<file path="src/rtl/fx_vector_accumulator_if.sv">
// rtl/fx_vector_accumulator_if.sv - sample stream, f(x) core and result signals of the vector accumulator
interface fx_vector_accumulator_if #(
    parameter int N_W = 16
);
    logic           start;
    logic [N_W-1:0] n;
    logic [31:0]    x_data;
    logic           x_valid;
    logic           x_ready;
    logic [31:0]    core_x;
    logic           core_start;
    logic           core_done;
    logic [31:0]    core_result;
    logic [31:0]    result;
    logic           done;

    // master: CPU, sample buffer and f(x) core side; slave: the accumulator
    modport master (
        output start, n, x_data, x_valid, core_done, core_result,
        input  x_ready, core_x, core_start, result, done
    );

    modport slave (
        input  start, n, x_data, x_valid, core_done, core_result,
        output x_ready, core_x, core_start, result, done
    );
endinterface

</file>
<file path="src/rtl/fx_vector_accumulator.sv">
// rtl/fx_vector_accumulator.sv - sequences samples through the f(x) core and sums results in FP32
module fp_add #(
    parameter int LAT = 3
) (
    input  logic        clk,
    input  logic        areset,
    input  logic        en,
    input  logic [31:0] a,
    input  logic [31:0] b,
    output logic [31:0] q
);
    // Round-to-nearest-even FP32 add; denormals kept, NaN quieted and passed on.
    function automatic logic [31:0] fp32_add(input logic [31:0] fa, input logic [31:0] fb);
        logic [31:0] x;
        logic [31:0] y;
        logic [7:0]  ex;
        logic [7:0]  ey;
        logic [23:0] mx;
        logic [23:0] my;
        logic [8:0]  d;
        logic [54:0] t;
        logic [26:0] ys;
        logic [27:0] s;
        logic [26:0] m;
        logic [9:0]  e;
        logic [4:0]  sh;
        logic [30:0] packed_r;
        logic        inc;
        logic        same;
        logic        found;
        fp32_add = 32'h0;
        if (fa[30:23] == 8'hFF || fb[30:23] == 8'hFF) begin
            if (fa[30:23] == 8'hFF && fa[22:0] != 23'h0)
                fp32_add = fa | 32'h0040_0000;
            else if (fb[30:23] == 8'hFF && fb[22:0] != 23'h0)
                fp32_add = fb | 32'h0040_0000;
            else if (fa[30:23] == 8'hFF && fb[30:23] == 8'hFF)
                fp32_add = (fa[31] == fb[31]) ? fa : 32'h7FC0_0000;
            else
                fp32_add = (fa[30:23] == 8'hFF) ? fa : fb;
        end else begin
            if (fa[30:0] < fb[30:0]) begin
                x = fb;
                y = fa;
            end else begin
                x = fa;
                y = fb;
            end
            same = (x[31] == y[31]);
            ex   = (x[30:23] == 8'h0) ? 8'd1 : x[30:23];
            ey   = (y[30:23] == 8'h0) ? 8'd1 : y[30:23];
            mx   = {x[30:23] != 8'h0, x[22:0]};
            my   = {y[30:23] != 8'h0, y[22:0]};
            d    = {1'b0, ex} - {1'b0, ey};
            if (d > 9'd31)
                d = 9'd31;
            // three extra bits below the mantissa: guard, round, sticky
            t  = {my, 31'b0} >> d;
            ys = {t[54:29], t[28] | (|t[27:0])};
            s  = same ? ({1'b0, mx, 3'b000} + {1'b0, ys})
                      : ({1'b0, mx, 3'b000} - {1'b0, ys});
            e  = {2'b00, ex};
            if (s[27]) begin
                m = {s[27:2], s[1] | s[0]};
                e = e + 10'd1;
            end else begin
                m = s[26:0];
            end
            if (m == 27'h0) begin
                fp32_add = same ? {x[31], 31'h0} : 32'h0;
            end else begin
                sh    = 5'd0;
                found = 1'b0;
                for (int i = 26; i >= 0; i--) begin
                    if (!found) begin
                        if (m[i])
                            found = 1'b1;
                        else
                            sh = sh + 5'd1;
                    end
                end
                // never normalise below the minimum exponent; that yields a denormal
                if (10'(sh) >= e)
                    sh = 5'(e - 10'd1);
                m = m << sh;
                e = e - 10'(sh);
                if (!m[26])
                    e = 10'd0;
                if (e >= 10'd255) begin
                    fp32_add = {x[31], 8'hFF, 23'h0};
                end else begin
                    inc      = m[2] & (m[1] | m[0] | m[3]);
                    packed_r = {e[7:0], m[25:3]} + {30'h0, inc};
                    fp32_add = {x[31], packed_r};
                end
            end
        end
    endfunction

    logic [31:0] sum_c;
    logic [31:0] pipe [LAT];

    assign sum_c = fp32_add(a, b);

    always_ff @(posedge clk) begin
        if (areset) begin
            for (int i = 0; i < LAT; i++)
                pipe[i] <= 32'h0;
        end else if (en) begin
            pipe[0] <= sum_c;
            for (int i = 1; i < LAT; i++)
                pipe[i] <= pipe[i-1];
        end
    end

    assign q = pipe[LAT-1];
endmodule

module fx_vector_accumulator #(
    parameter int ADD_LAT = 3,
    parameter int N_W     = 16
) (
    input  logic                   clk,
    input  logic                   reset,
    input  logic                   clk_en,
    fx_vector_accumulator_if.slave bus
);
    typedef enum logic [2:0] {
        S_IDLE,
        S_FETCH,
        S_WAIT,
        S_ACC,
        S_FIN
    } state_t;

    localparam int CW = $clog2(ADD_LAT + 2);

    state_t         state;
    state_t         state_nxt;
    logic [N_W-1:0] remaining;
    logic [31:0]    acc;
    logic [31:0]    core_x;
    logic [31:0]    res_hold;
    logic [31:0]    result;
    logic [31:0]    sum_q;
    logic           core_start;
    logic           done;
    logic [CW-1:0]  add_cnt;

    logic clear;
    logic ready_c;
    logic run_start;
    logic accept;
    logic capture;
    logic retire;
    logic add_en;
    logic fin;

    // clk_en low behaves exactly like reset
    assign clear = reset | ~clk_en;

    always_comb begin
        state_nxt = state;
        ready_c   = 1'b0;
        run_start = 1'b0;
        accept    = 1'b0;
        capture   = 1'b0;
        retire    = 1'b0;
        add_en    = 1'b0;
        fin       = 1'b0;
        case (state)
            S_IDLE: begin
                if (bus.start) begin
                    run_start = 1'b1;
                    state_nxt = (bus.n == '0) ? S_FIN : S_FETCH;
                end
            end
            S_FETCH: begin
                ready_c = 1'b1;
                if (bus.x_valid) begin
                    accept    = 1'b1;
                    state_nxt = S_WAIT;
                end
            end
            S_WAIT: begin
                if (bus.core_done) begin
                    capture   = 1'b1;
                    state_nxt = S_ACC;
                end
            end
            S_ACC: begin
                add_en = 1'b1;
                if (add_cnt == CW'(ADD_LAT)) begin
                    retire    = 1'b1;
                    state_nxt = (remaining <= N_W'(1)) ? S_FIN : S_FETCH;
                end
            end
            S_FIN: begin
                fin       = 1'b1;
                state_nxt = S_IDLE;
            end
            default: state_nxt = S_IDLE;
        endcase
        // an aborted cycle must not consume the upstream handshake
        if (clear) begin
            state_nxt = S_IDLE;
            ready_c   = 1'b0;
            run_start = 1'b0;
            accept    = 1'b0;
            capture   = 1'b0;
            retire    = 1'b0;
            add_en    = 1'b0;
            fin       = 1'b0;
        end
    end

    always_ff @(posedge clk) begin
        if (clear)
            state <= S_IDLE;
        else
            state <= state_nxt;
    end

    always_ff @(posedge clk) begin
        if (clear) begin
            remaining  <= '0;
            acc        <= 32'h0;
            core_x     <= 32'h0;
            res_hold   <= 32'h0;
            result     <= 32'h0;
            core_start <= 1'b0;
            done       <= 1'b0;
            add_cnt    <= '0;
        end else begin
            core_start <= accept;
            done       <= fin;
            if (run_start) begin
                remaining <= bus.n;
                acc       <= 32'h0;
            end
            if (accept)
                core_x <= bus.x_data;
            if (capture) begin
                res_hold <= bus.core_result;
                add_cnt  <= '0;
            end else if (add_en) begin
                add_cnt <= add_cnt + CW'(1);
            end
            if (retire) begin
                acc       <= sum_q;
                remaining <= (remaining != '0) ? remaining - N_W'(1) : '0;
            end
            if (fin)
                result <= acc;
        end
    end

    // operands stay stable through ACC, so after ADD_LAT enabled cycles q is acc + res_hold
    fp_add #(
        .LAT (ADD_LAT)
    ) u_fp_add (
        .clk    (clk),
        .areset (reset),
        .en     (add_en),
        .a      (acc),
        .b      (res_hold),
        .q      (sum_q)
    );

    assign bus.x_ready    = ready_c;
    assign bus.core_x     = core_x;
    assign bus.core_start = core_start;
    assign bus.result     = result;
    assign bus.done       = done;
endmodule

</file>
<file path="src/flat_wrapper.sv">
// flat-port wrapper written by rule: the top's interface ports become plain ports
module fx_vector_accumulator_flat 
#(
    parameter int ADD_LAT = 3,
    parameter int N_W     = 16
)
  (clk, reset, clk_en, bus_start, bus_n, bus_x_data, bus_x_valid, bus_core_done, bus_core_result, bus_x_ready, bus_core_x, bus_core_start, bus_result, bus_done);
  fx_vector_accumulator_if #(.N_W(N_W)) bus_i ();
  input  logic clk;
  input  logic reset;
  input  logic clk_en;
  input wire logic [$bits(bus_i.start)-1:0] bus_start;
  input wire logic [$bits(bus_i.n)-1:0] bus_n;
  input wire logic [$bits(bus_i.x_data)-1:0] bus_x_data;
  input wire logic [$bits(bus_i.x_valid)-1:0] bus_x_valid;
  input wire logic [$bits(bus_i.core_done)-1:0] bus_core_done;
  input wire logic [$bits(bus_i.core_result)-1:0] bus_core_result;
  output wire logic [$bits(bus_i.x_ready)-1:0] bus_x_ready;
  output wire logic [$bits(bus_i.core_x)-1:0] bus_core_x;
  output wire logic [$bits(bus_i.core_start)-1:0] bus_core_start;
  output wire logic [$bits(bus_i.result)-1:0] bus_result;
  output wire logic [$bits(bus_i.done)-1:0] bus_done;
  assign bus_i.start = bus_start;
  assign bus_i.n = bus_n;
  assign bus_i.x_data = bus_x_data;
  assign bus_i.x_valid = bus_x_valid;
  assign bus_i.core_done = bus_core_done;
  assign bus_i.core_result = bus_core_result;
  assign bus_x_ready = bus_i.x_ready;
  assign bus_core_x = bus_i.core_x;
  assign bus_core_start = bus_i.core_start;
  assign bus_result = bus_i.result;
  assign bus_done = bus_i.done;
  fx_vector_accumulator #(.ADD_LAT(ADD_LAT), .N_W(N_W)) u_core (.clk(clk), .reset(reset), .clk_en(clk_en), .bus(bus_i));
endmodule
</file>
<file path="config.mk">
export PLATFORM = asap7
export DESIGN_NAME = fx_vector_accumulator_flat
export DESIGN_NICKNAME = d
export VERILOG_FILES = /design/src/rtl/fx_vector_accumulator_if.sv /design/src/rtl/fx_vector_accumulator.sv /design/src/flat_wrapper.sv
export SDC_FILE = /design/constraint.sdc
export NUM_CORES = 1
export LEC_CHECK = 0
export CORE_MARGIN = 1.5
export CORE_UTILIZATION = 60
export CORNER = BC
export DETAILED_ROUTE_END_ITERATION = 8
export DONT_BUFFER_PORTS = 1
export PLACE_DENSITY = 0.78
export REMOVE_ABC_BUFFERS = 1
export SYNTH_ARGS = -nofsm -noshare
export SYNTH_HDL_FRONTEND = slang
export SYNTH_SLANG_ARGS = --single-unit
</file>
<file path="constraint.sdc">
# times in ps, capacitances in fF
create_clock -name clk -period 1820 [get_ports clk]
set_input_delay 91 -clock clk [delete_from_list [all_inputs] [get_ports clk]]
set_output_delay 91 -clock clk [all_outputs]
set_load 0.5 [all_outputs]
</file>
==> impl_metrics.csv, run 1 <==
group,metric,value,unit
cts,clk_path_buf_depth,3,
cts,htree_levels,1,
setup_path,slowest_stage,"NAND2x1",
floorplan,core,622.4,um^2
global_routing,grt_pass1_vias,27700,
drt,wl_m2,3385,um
synth,yosys_warnings,1,
drt,viasPerCell,10.08,
synth,synth_top_cells_by_count,"OR3x1 (296), AO21x1 (286), DFFHQNx1 (248)",
flow_run,maxCapViolations,0,
synth,synth_top_area_cell,"DFFHQNx1",
cts,clockRootBuffer,"BUFx8",
cells_and_area,syn_to_final_growth,-2.012,%
synth,ys_seq_area_share,19.12,%
floorplan,die_h,28.11,um
setup_path,cp.required,1865,ps
cts,tritoncts,"done",
synth,synth_top_cell_area_share,19.12,%
global_routing,grt_pass1_wl,15580,um
cts,clock-sinks,248,
cells_and_area,postLayoutCoreUtil,59.56,%
placed_design,numPortBuffers,0,
floorplan,pin_count,153,
global_routing,grt_overflow,0,
pwr,irDropWorstVdd,2265,uV
synth,netlist_instances,3259,
setup_path,critical_path_class,"flip-flop to flip-flop",
sta,max_freq,597.7,MHz
setup_path,cpPeakStageDelay,95,ps
sta,hold_viol_final,0,
setup_path,cp_common_cell,"AO21x1",
drt,drt_iter0_drc,1014,
floorplan,start_util,60.78,%
synth,ys_async_sr_fraction,0,%
drt,drt-wirelength-per-cell,3.286,um
drt,dr.pass1.iters,6,
drt,ant_nets,0,
setup_path,critPathMaxFanout,71,
setup_path,path_delay_family,"simple AND/OR/NAND/NOR gates",
cts,post_cts_resized,0,
synth,synth_most_common_cell,"OR3x1",
sta,timing.final.ws_setup,147.0,ps
drt,routed_wl,10600,um
synth,ys_types,53,
cts,postCtsSetupBuffers,0,
sta,fin_hold_ws,24.68,ps
synth,netlist_area,378.3,um^2
global_routing,grt_max_degree,103,
cts,cts_hold_buf,0,
drt,vias,32520,
cells_and_area,drive_gt1_share,28.41,%
cts,numCtsBuffers,13,
worst_hold_path,hold_class,"primary input to flip-flop",
drt,wl_m4,1727,um
global_routing,track_usage,15.11,%
setup_path,cp.arrival,1718,ps
synth,syn_avg_cell_area,0.1161,um^2
sta,fin_crit,1673,ps
sta,finalSetupTns,0,ps
setup_path,worstPathBufferInverterCount,2,
cells_and_area,nets,3123,
synth,yosys-top-cells-area,"DFFHQNx1 (19%), OR3x1 (6.8%), AO21x1 (6.6%)",
cells_and_area,insertedDiodeCount,0,
placed_design,hpwl,8162,um
sta,finalCritPeriodShare,91.92,%
cts,clk_latency,66,ps
floorplan,dieWidth,28.11,um
pwr,p_total,1189,uW
synth,ys_ff_latch,248,
pwr,cellLeakagePower,0.2685,uW
sta,rsz0062_at_grt,"false",
setup_path,cp-end-kind,"flip-flop",
placed_design,dp_slack,195.3,ps
pwr,p_per_area,3207,mW/mm^2
setup_path,start_kind,"flip-flop",
drt,drc_errors,0,
floorplan,dieArea,790.1,um^2
floorplan,fp-row-count,92,
status,status,"complete, no violations",
sta,finClkSkew,10.28,ps
drt,wl_m3,5090,um
sta,drv_slew,0,
sta,setup_viol,0,
sta,max_slew.worst_pin.slew,240.0,ps
synth,synth_ff_type,"DFFHQNx1",
placed_design,place_congestion,0.6881,
sta,maxSlewHeadroom,25.00,%
cts,clkTransAtPathRegs,26,ps
sequential cells by signal, summed over array words and instances, names as in the netlist:
register,cells
u_core.bus.core_x,32
u_core.acc,32
u_core.bus.core_start,1
u_core.add_cnt,3
u_core.bus.done,1
u_core.remaining,16
u_core.bus.result,32
u_core.u_fp_add.pipe,96
u_core.state,3
u_core.res_hold,32
worst register-to-register path: cells and delay by family, from the launching register on:
| family | cells | stage delay (ps) |
|---|---|---|
| AOI/OAI and AO/OA | 17 | 601 |
| adders and majority gates | 2 | 95 |
| DFF | 1 | 67 |
| buffers and inverters | 2 | 127 |
| and+or+nand+nor | 21 | 729 |
| xor gates and xnor gates | 1 | 34 |
layout by cell type (no fill, tap or decap), types with 10 or more instances in the layout:
cell type / n
AO211x2: 29
OA31x2: 22
OR3x1: 296
OAI21x1: 147
AND2x2: 183
INVx1: 223
OR5x1: 19
AOI21x1: 100
MAJx2: 37
NOR3x1: 19
NOR2x1: 109
AND3x1: 132
AO221x1: 27
AND5x1: 32
AOI22x1: 17
OAI22x1: 18
OR2x2: 57
NAND3x1: 23
OA211x2: 136
XOR2x2: 16
AO22x1: 72
AO32x1: 29
OR4x1: 52
OA22x2: 14
AO31x2: 20
OA21x2: 192
NAND2x1: 198
DFFHQNx1: 248
AO21x1: 286
XNOR2x2: 79
BUFx16f: 10
AND4x1: 90
OA222x2: 13
AOI211x1: 26
BUFx3: 10
area by class of cell:
type	instances	area (um^2)
sequential	248	72.32
inverter	223	9.754
fill	3159	251.7
clock inverter	2	0.1895
clock buffer	18	4.622
timing repair buffer	13	1.429
tap	184	5.365
multi-input combinational	2537	277.0
per-stage QoR:
stage	std cells	area (um^2)
2_1_floorplan	3008	358.9
4_1_cts	3225	370.7
6_report	3225	370.7
3_3_place_gp	3203	365.4
3_5_place_dp	3205	365.9
5_1_grt	3225	370.7
routing by layer:
| metal | vias to the layer above | part of all wire (%) | global-route usage (%) |
|---|---|---|---|
| M7 | - | 0.028 | 0.05631 |
| M6 | 2 | 0.085 | 0.007733 |
| M5 | 12 | 3.6 | 3.325 |
| M4 | 346 | 16 | 5.098 |
| M3 | 3278 | 48 | 30.91 |
| M2 | 17320 | 32 | 34.04 |
| M1 | 11560 | - | - |
final timing paths:
path / from / endpoint / slack [ps] / cells past startpoint
hold reg to reg: u_core.u_fp_add.pipe[0][31]$_SDFFCE_PN0P_ / u_core.u_fp_add.pipe[0][63]$_SDFFCE_PN0P_ / 27 / 1
hold / removal: bus_core_result[26] / u_core.res_hold[26]$_SDFFE_PP0P_ / 25 / 1
setup reg to reg: u_core.res_hold[30]$_SDFFE_PP0P_ / u_core.u_fp_add.pipe[0][13]$_SDFFCE_PN0P_ / 147 / 43
setup / recovery: u_core.res_hold[30]$_SDFFE_PP0P_ / u_core.u_fp_add.pipe[0][13]$_SDFFCE_PN0P_ / 147 / 43
report_power, final:
group	switching [uW]	total, uW	internal (uW)
Combinational	469	840	370
Sequential	0.872	207	206
Clock	70.7	142	71.7
cells by family after synthesis:
family	after synthesis	synth area share, %
buffers and inverters	474	7.689
adder cells (fa/ha/maj)	38	1.337
AO/OA/AOI/OAI	1178	37.40
XOR/XNOR	100	4.259
AND/OR/NAND/NOR	1221	30.20
flip-flops	248	19.12
Note: power is estimated with default switching activity, not from simulation.
==> run 2, diff against run 1 <==
--- a/config.mk
+++ b/config.mk
@@ -10,7 +10,7 @@
 export CORNER = BC
 export DETAILED_ROUTE_END_ITERATION = 8
 export DONT_BUFFER_PORTS = 1
-export PLACE_DENSITY = 0.78
+export PLACE_DENSITY = 0.87
 export REMOVE_ABC_BUFFERS = 1
 export SYNTH_ARGS = -nofsm -noshare
 export SYNTH_HDL_FRONTEND = slang
==> run 2 against run 1 <==
Effect of this change: critical path depth grew 1; worst hold slack gained 0.92 ps; register-to-register slack gained 6 ps; cell area is essentially flat; worst setup slack gained 6.0 ps; critical path type unchanged; largest cell class unchanged; highest routed layer is now M6.
==> impl_metrics.csv, run 2 (synthesis results as in run 1) <==
group,metric,value,unit
pwr,p_per_area,3229,mW/mm^2
drt,drt-wirelength-per-cell,3.261,um
pwr,pwr-share-seq,17.3,%
cells_and_area,largest_register_ffs,96,
drt,drt_iter0_drc,1284,
setup_path,slowest_stage,"AO211x2",
cts,cts_hold_buf,0,
cells_and_area,syn_to_final_growth,-1.919,%
cts,clock-sinks,248,
cts,numCtsBuffers,13,
drt,wl_m3,4924,um
floorplan,dieWidth,28.11,um
cells_and_area,multi_input_area,277.0,um^2
floorplan,core,622.4,um^2
drt,drc_errors,0,
setup_path,cp_common_cell,"AO21x1",
cells_and_area,insertedDiodeCount,0,
sta,max_slew.worst_pin.slew,234.9,ps
floorplan,dieArea,790.1,um^2
drt,vias,32740,
pwr,cellLeakagePower,0.2686,uW
cts,post_cts_resized,0,
drt,dr.pass1.iters,7,
placed_design,place_congestion,0.7141,
pwr,clock_power_share,12.3,%
cells_and_area,final_cell_mix,"OR3x1 (296), AO21x1 (286), DFFHQNx1 (248), INVx1 (223), NAND2x1 (198)",
pwr,p_int,648.6,uW
sta,drv_slew,0,
drt,wl_m4,2075,um
pwr,p_total,1198,uW
sta,rsz0062_at_grt,"false",
pwr,comb_power_share,70.5,%
setup_path,cpPeakStageDelay,91,ps
drt,routed_wl,10520,um
cells_and_area,num-fill-cells,2932,
sta,finalSetupTns,0,ps
sta,setup_viol,0,
setup_path,cp-end-kind,"flip-flop",
placed_design,numPortBuffers,0,
global_routing,grt_pass1_vias,28260,
cts,htree_levels,1,
drt,ant_nets,0,
cts,clkTransAtPathRegs,20,ps
sta,maxSlewHeadroom,26.59,%
worst_hold_path,hold_class,"primary input to flip-flop",
floorplan,pin_count,153,
cells_and_area,final_common_cell,"OR3x1",
pwr,swShare,45.85,%
floorplan,start_util,60.78,%
global_routing,track_usage,14.94,%
global_routing,grt_max_degree,103,
sta,fin_crit,1667,ps
cts,postCtsSetupBuffers,0,
sta,hold_viol_final,0,
sta,max_freq,599.9,MHz
status,status,"complete, no violations",
cts,clk_latency,66,ps
floorplan,die_h,28.11,um
setup_path,critical_path_class,"flip-flop to flip-flop",
placed_design,hpwl,8051,um
setup_path,start_kind,"flip-flop",
sta,finClkSkew,8.845,ps
pwr,power.net_switching,549.3,uW
cells_and_area,nets,3121,
cells_and_area,layout.area.seq,72.32,um^2
floorplan,fp-row-count,92,
pwr,irDropWorstVdd,2204,uV
global_routing,grt_overflow,0,
flow_run,maxCapViolations,0,
cells_and_area,drive_gt1_share,28.41,%
drt,wl_m2,3027,um
setup_path,critPathMaxFanout,71,
cells_and_area,top_register,"u_core.u_fp_add.pipe",
cts,tritoncts,"done",
sta,finalCritPeriodShare,91.59,%
setup_path,cp.required,1873,ps
global_routing,grt_pass1_wl,15480,um
setup_path,cp.arrival,1720,ps
cts,clockRootBuffer,"BUFx8",
drt,viasPerCell,10.15,
cts,clk_path_buf_depth,3,
run 2: final timing paths:
kind                                        startpoint                                        end  slack, ps  cells after the start
max                        u_core.acc[30]$_SDFFE_PP0P_  u_core.u_fp_add.pipe[0][19]$_SDFFCE_PN0P_        153                     44
min                                     bus_x_data[21]         u_core.bus.core_x[21]$_SDFFE_PP0P_         26                      1
max reg2reg                u_core.acc[30]$_SDFFE_PP0P_  u_core.u_fp_add.pipe[0][19]$_SDFFCE_PN0P_        153                     44
min reg2reg  u_core.u_fp_add.pipe[0][46]$_SDFFCE_PN0P_  u_core.u_fp_add.pipe[0][78]$_SDFFCE_PN0P_         26                      1
run 2: final cells by class:
| class | count | area share [%] |
|---|---|---|
| clock inverter | 4 | 0.2004 |
| timing repair buffer | 11 | 0.3380 |
| sequential | 248 | 19.49 |
| inverter | 223 | 2.629 |
| multi-input combinational | 2537 | 74.66 |
| clock buffer | 18 | 1.238 |
| tap | 184 | 1.446 |
run 2: power by group through the flow:
stage | registers, uW | logic, uW | clock network (uW)
after floorplan | 214 | 705 | 0
after global routing | 206 | 857 | 152
after detailed placement | 214 | 820 | 0
final | 207 | 844 | 147
after CTS | 207 | 825 | 146
after global placement | 214 | 808 | 0
run 2: layer usage:
layer	up-vias	part of all wire, %	GRT usage, %
M1	11560	-	-
M2	16870	29	32.87
M3	3866	47	29.63
M4	414	20	6.401
M5	28	4.4	3.964
M6	0	0.22	0.1237
M7	-	0	0
run 2: worst max-delay path: cells and delay by family (launching register included):
kind	cells	cell delay [ps]
flops	1	69
buf+inv	2	118
simple gates	21	687
fa+ha+maj	2	92
xor+xnor	1	32
compound gates	18	578
run 2: metrics by stage:
step | hold WS (ps) | instance area, um^2 | cells | util [%] | setup slack [ps]
2_1_floorplan | 33.36 | 358.9 | 3008 | - | 81.78
3_3_place_gp | 33.85 | 365.3 | 3201 | 58.69 | 235.4
3_5_place_dp | 34.03 | 365.7 | 3203 | 58.75 | 204.0
4_1_cts | 25.71 | 371.0 | 3225 | 59.61 | 203.9
5_1_grt | 24.50 | 371.0 | 3225 | 59.61 | 128.5
6_report | 25.60 | 371.0 | 3225 | 59.61 | 153.0
==> run 3, diff against run 2 <==
--- a/config.mk
+++ b/config.mk
@@ -8,9 +8,11 @@
 export CORE_MARGIN = 1.5
 export CORE_UTILIZATION = 60
 export CORNER = BC
+export CTS_BUF_LIST = BUFx8_ASAP7_75t_R
 export DETAILED_ROUTE_END_ITERATION = 8
 export DONT_BUFFER_PORTS = 1
 export PLACE_DENSITY = 0.87
+export RECOVER_POWER = 25
 export REMOVE_ABC_BUFFERS = 1
 export SYNTH_ARGS = -nofsm -noshare
 export SYNTH_HDL_FRONTEND = slang
==> run 3 against run 2 <==
Effect of this change: worst setup slack lost 4.4 ps; cell area rose by 0.51%; core utilization up 0.30 points; critical endpoint unchanged; largest cell class unchanged.
==> impl_metrics.csv, run 3 (synthesis results as in run 1) <==
group,metric,value,unit
status,status,"complete, no violations",
cts,cts_hold_buf,0,
setup_path,rrSetupSlack,149,ps
cells_and_area,largest_register_ffs,96,
worst_hold_path,worstHoldEndpoint,"u_core.res_hold[26]$_SDFFE_PP0P_",
sta,drv_slew,0,
placed_design,place_area,365.7,um^2
floorplan,core,622.4,um^2
setup_path,critPathMaxFanout,71,
floorplan,die_h,28.11,um
sta,finalSetupTns,0,ps
cts,clk_path_buf_depth,3,
cells_and_area,syn_to_final_growth,-1.422,%
sta,fin_hold_ws,27.63,ps
pwr,irDropWorstVdd,2212,uV
setup_path,cp.arrival,1725,ps
cts,htree_levels,1,
global_routing,grt_overflow,0,
setup_path,slowest_stage,"AO211x2",
cts,clkTransAtPathRegs,15,ps
drt,ant_nets,0,
cts,postCtsSetupBuffers,0,
worst_hold_path,hold_start,"bus_core_result[26]",
setup_path,cp_common_cell,"AO21x1",
sta,max_slew.worst_pin.slew,257.0,ps
placed_design,numPortBuffers,0,
drt,viasPerCell,10.13,
cts,clock-sinks,248,
sta,max_freq,598.3,MHz
floorplan,dieArea,790.1,um^2
flow_run,maxCapViolations,0,
cts,clk_latency,65,ps
placed_design,hpwl,8051,um
worst_hold_path,whs_path_depth,1,
drt,vias,32950,
setup_path,critical_path_class,"flip-flop to flip-flop",
drt,routed_wl,10560,um
setup_path,cp-end-kind,"flip-flop",
cells_and_area,final_cell_mix,"OR3x1 (296), AO21x1 (286), DFFHQNx1 (248), INVx1 (228), NAND2x1 (198)",
pwr,cellLeakagePower,0.2695,uW
setup_path,reg2reg_from,"u_core.acc[30]$_SDFFE_PP0P_",
pwr,p_total,1219,uW
floorplan,fp-row-count,92,
cells_and_area,final_common_cell,"OR3x1",
drt,drc_errors,0,
setup_path,r2r_cells,44,
setup_path,r2r-end,"u_core.u_fp_add.pipe[0][19]$_SDFFCE_PN0P_",
cells_and_area,nets,3134,
sta,maxSlewHeadroom,19.68,%
cells_and_area,top_register,"u_core.u_fp_add.pipe",
drt,dr.pass1.iters,8,
sta,hold_viol_final,0,
cells_and_area,drive_gt1_share,28.86,%
cts,numCtsBuffers,26,
floorplan,start_util,60.78,%
cells_and_area,insertedDiodeCount,0,
floorplan,pin_count,153,
sta,fin_crit,1671,ps
placed_design,place_congestion,0.7141,
global_routing,track_usage,14.99,%
global_routing,grt_max_degree,103,
cts,post_cts_resized,0,
setup_path,cp.required,1873,ps
worst_hold_path,hold_class,"primary input to flip-flop",
setup_path,start_kind,"flip-flop",
cts,clockRootBuffer,"BUFx8",
floorplan,dieWidth,28.11,um
sta,finClkSkew,4.744,ps
cts,tritoncts,"done",
pwr,p_per_area,3268,mW/mm^2
drt,drt-wirelength-per-cell,3.248,um
sta,setup_viol,0,
global_routing,grt_pass1_wl,15510,um
sta,finalCritPeriodShare,91.84,%
cells_and_area,stdcell_area,372.9,um^2
setup_path,cpPeakStageDelay,82,ps
drt,drt_iter0_drc,1316,
sta,rsz0062_at_grt,"false",
global_routing,grt_pass1_vias,28320,
[run 3: cell count changes in the layout (fill, tap and decap cells not counted)]
cell	previous run	this run
CKINVDCx5p33	0	1
BUFx2	1	0
INVx1	223	228
INVx6	1	0
BUFx16f	10	0
INVx4	0	1
INVx2	0	5
INVx5	1	0
CKINVDCx12	1	0
BUFx4f	3	0
INVx8	1	0
BUFx8	3	36
BUFx24	1	0
[run 3: how the worst max path moves through the flow]
stage,end,cells past startpoint,startpoint
final,u_core.u_fp_add.pipe[0][19]$_SDFFCE_PN0P_,44,u_core.acc[30]$_SDFFE_PP0P_
after global routing,u_core.u_fp_add.pipe[0][19]$_SDFFCE_PN0P_,44,u_core.acc[30]$_SDFFE_PP0P_
after CTS,u_core.u_fp_add.pipe[0][12]$_SDFFCE_PN0P_,44,u_core.acc[30]$_SDFFE_PP0P_
after detailed placement,u_core.u_fp_add.pipe[0][12]$_SDFFCE_PN0P_,44,u_core.acc[30]$_SDFFE_PP0P_
after global placement,u_core.u_fp_add.pipe[0][12]$_SDFFCE_PN0P_,43,u_core.acc[30]$_SDFFE_PP0P_
after floorplan,u_core.u_fp_add.pipe[0][12]$_SDFFCE_PN0P_,42,u_core.acc[30]$_SDFFE_PP0P_
[run 3: critical path, delay by kind of cell, from the launching register on]
family | cells | cell delay, ps
AO/OA/AOI/OAI | 18 | 569
flip-flops | 1 | 68
AND/OR/NAND/NOR | 21 | 682
XOR/XNOR | 1 | 32
adder cells (fa/ha/maj) | 2 | 93
buffers and inverters | 2 | 121
[run 3: area by class of cell]
cell class	instances	area, um^2
multi-input combinational	2537	277.0
inverter	223	9.754
clock buffer	36	6.299
timing repair buffer	11	1.254
clock inverter	12	0.9185
fill	2900	249.5
tap	184	5.365
sequential	248	72.32
[run 3: routing by layer]
metal / wire, um / track usage [%] / vias to the layer above
M2: 3047 / 32.87 / 16940
M5: 468 / 4.114 / 35
M7: 3 / 0 / -
M3: 4935 / 29.63 / 3916
M4: 2079 / 6.512 / 455
M1: - / - / 11600
M6: 25 / 0.1237 / 4
[run 3: report_power, final]
part / leakage [uW] / total (uW) / internal, uW / switching (uW)
Clock: 0.00588 / 167 / 91.1 / 75.6
Combinational: 0.223 / 845 / 371 / 474
Sequential: 0.0409 / 208 / 207 / 0.880
Total: 0.270 / 1220 / 668 / 550
[run 3: metrics by stage]
step	util [%]	instances	worst slack, ps
CTS	59.91	3251	205.3
detailed placement	58.75	3203	204.0
finish	59.91	3251	148.6
floorplan	-	3008	81.78
global route	59.91	3251	130.7
global placement	58.69	3201	235.4
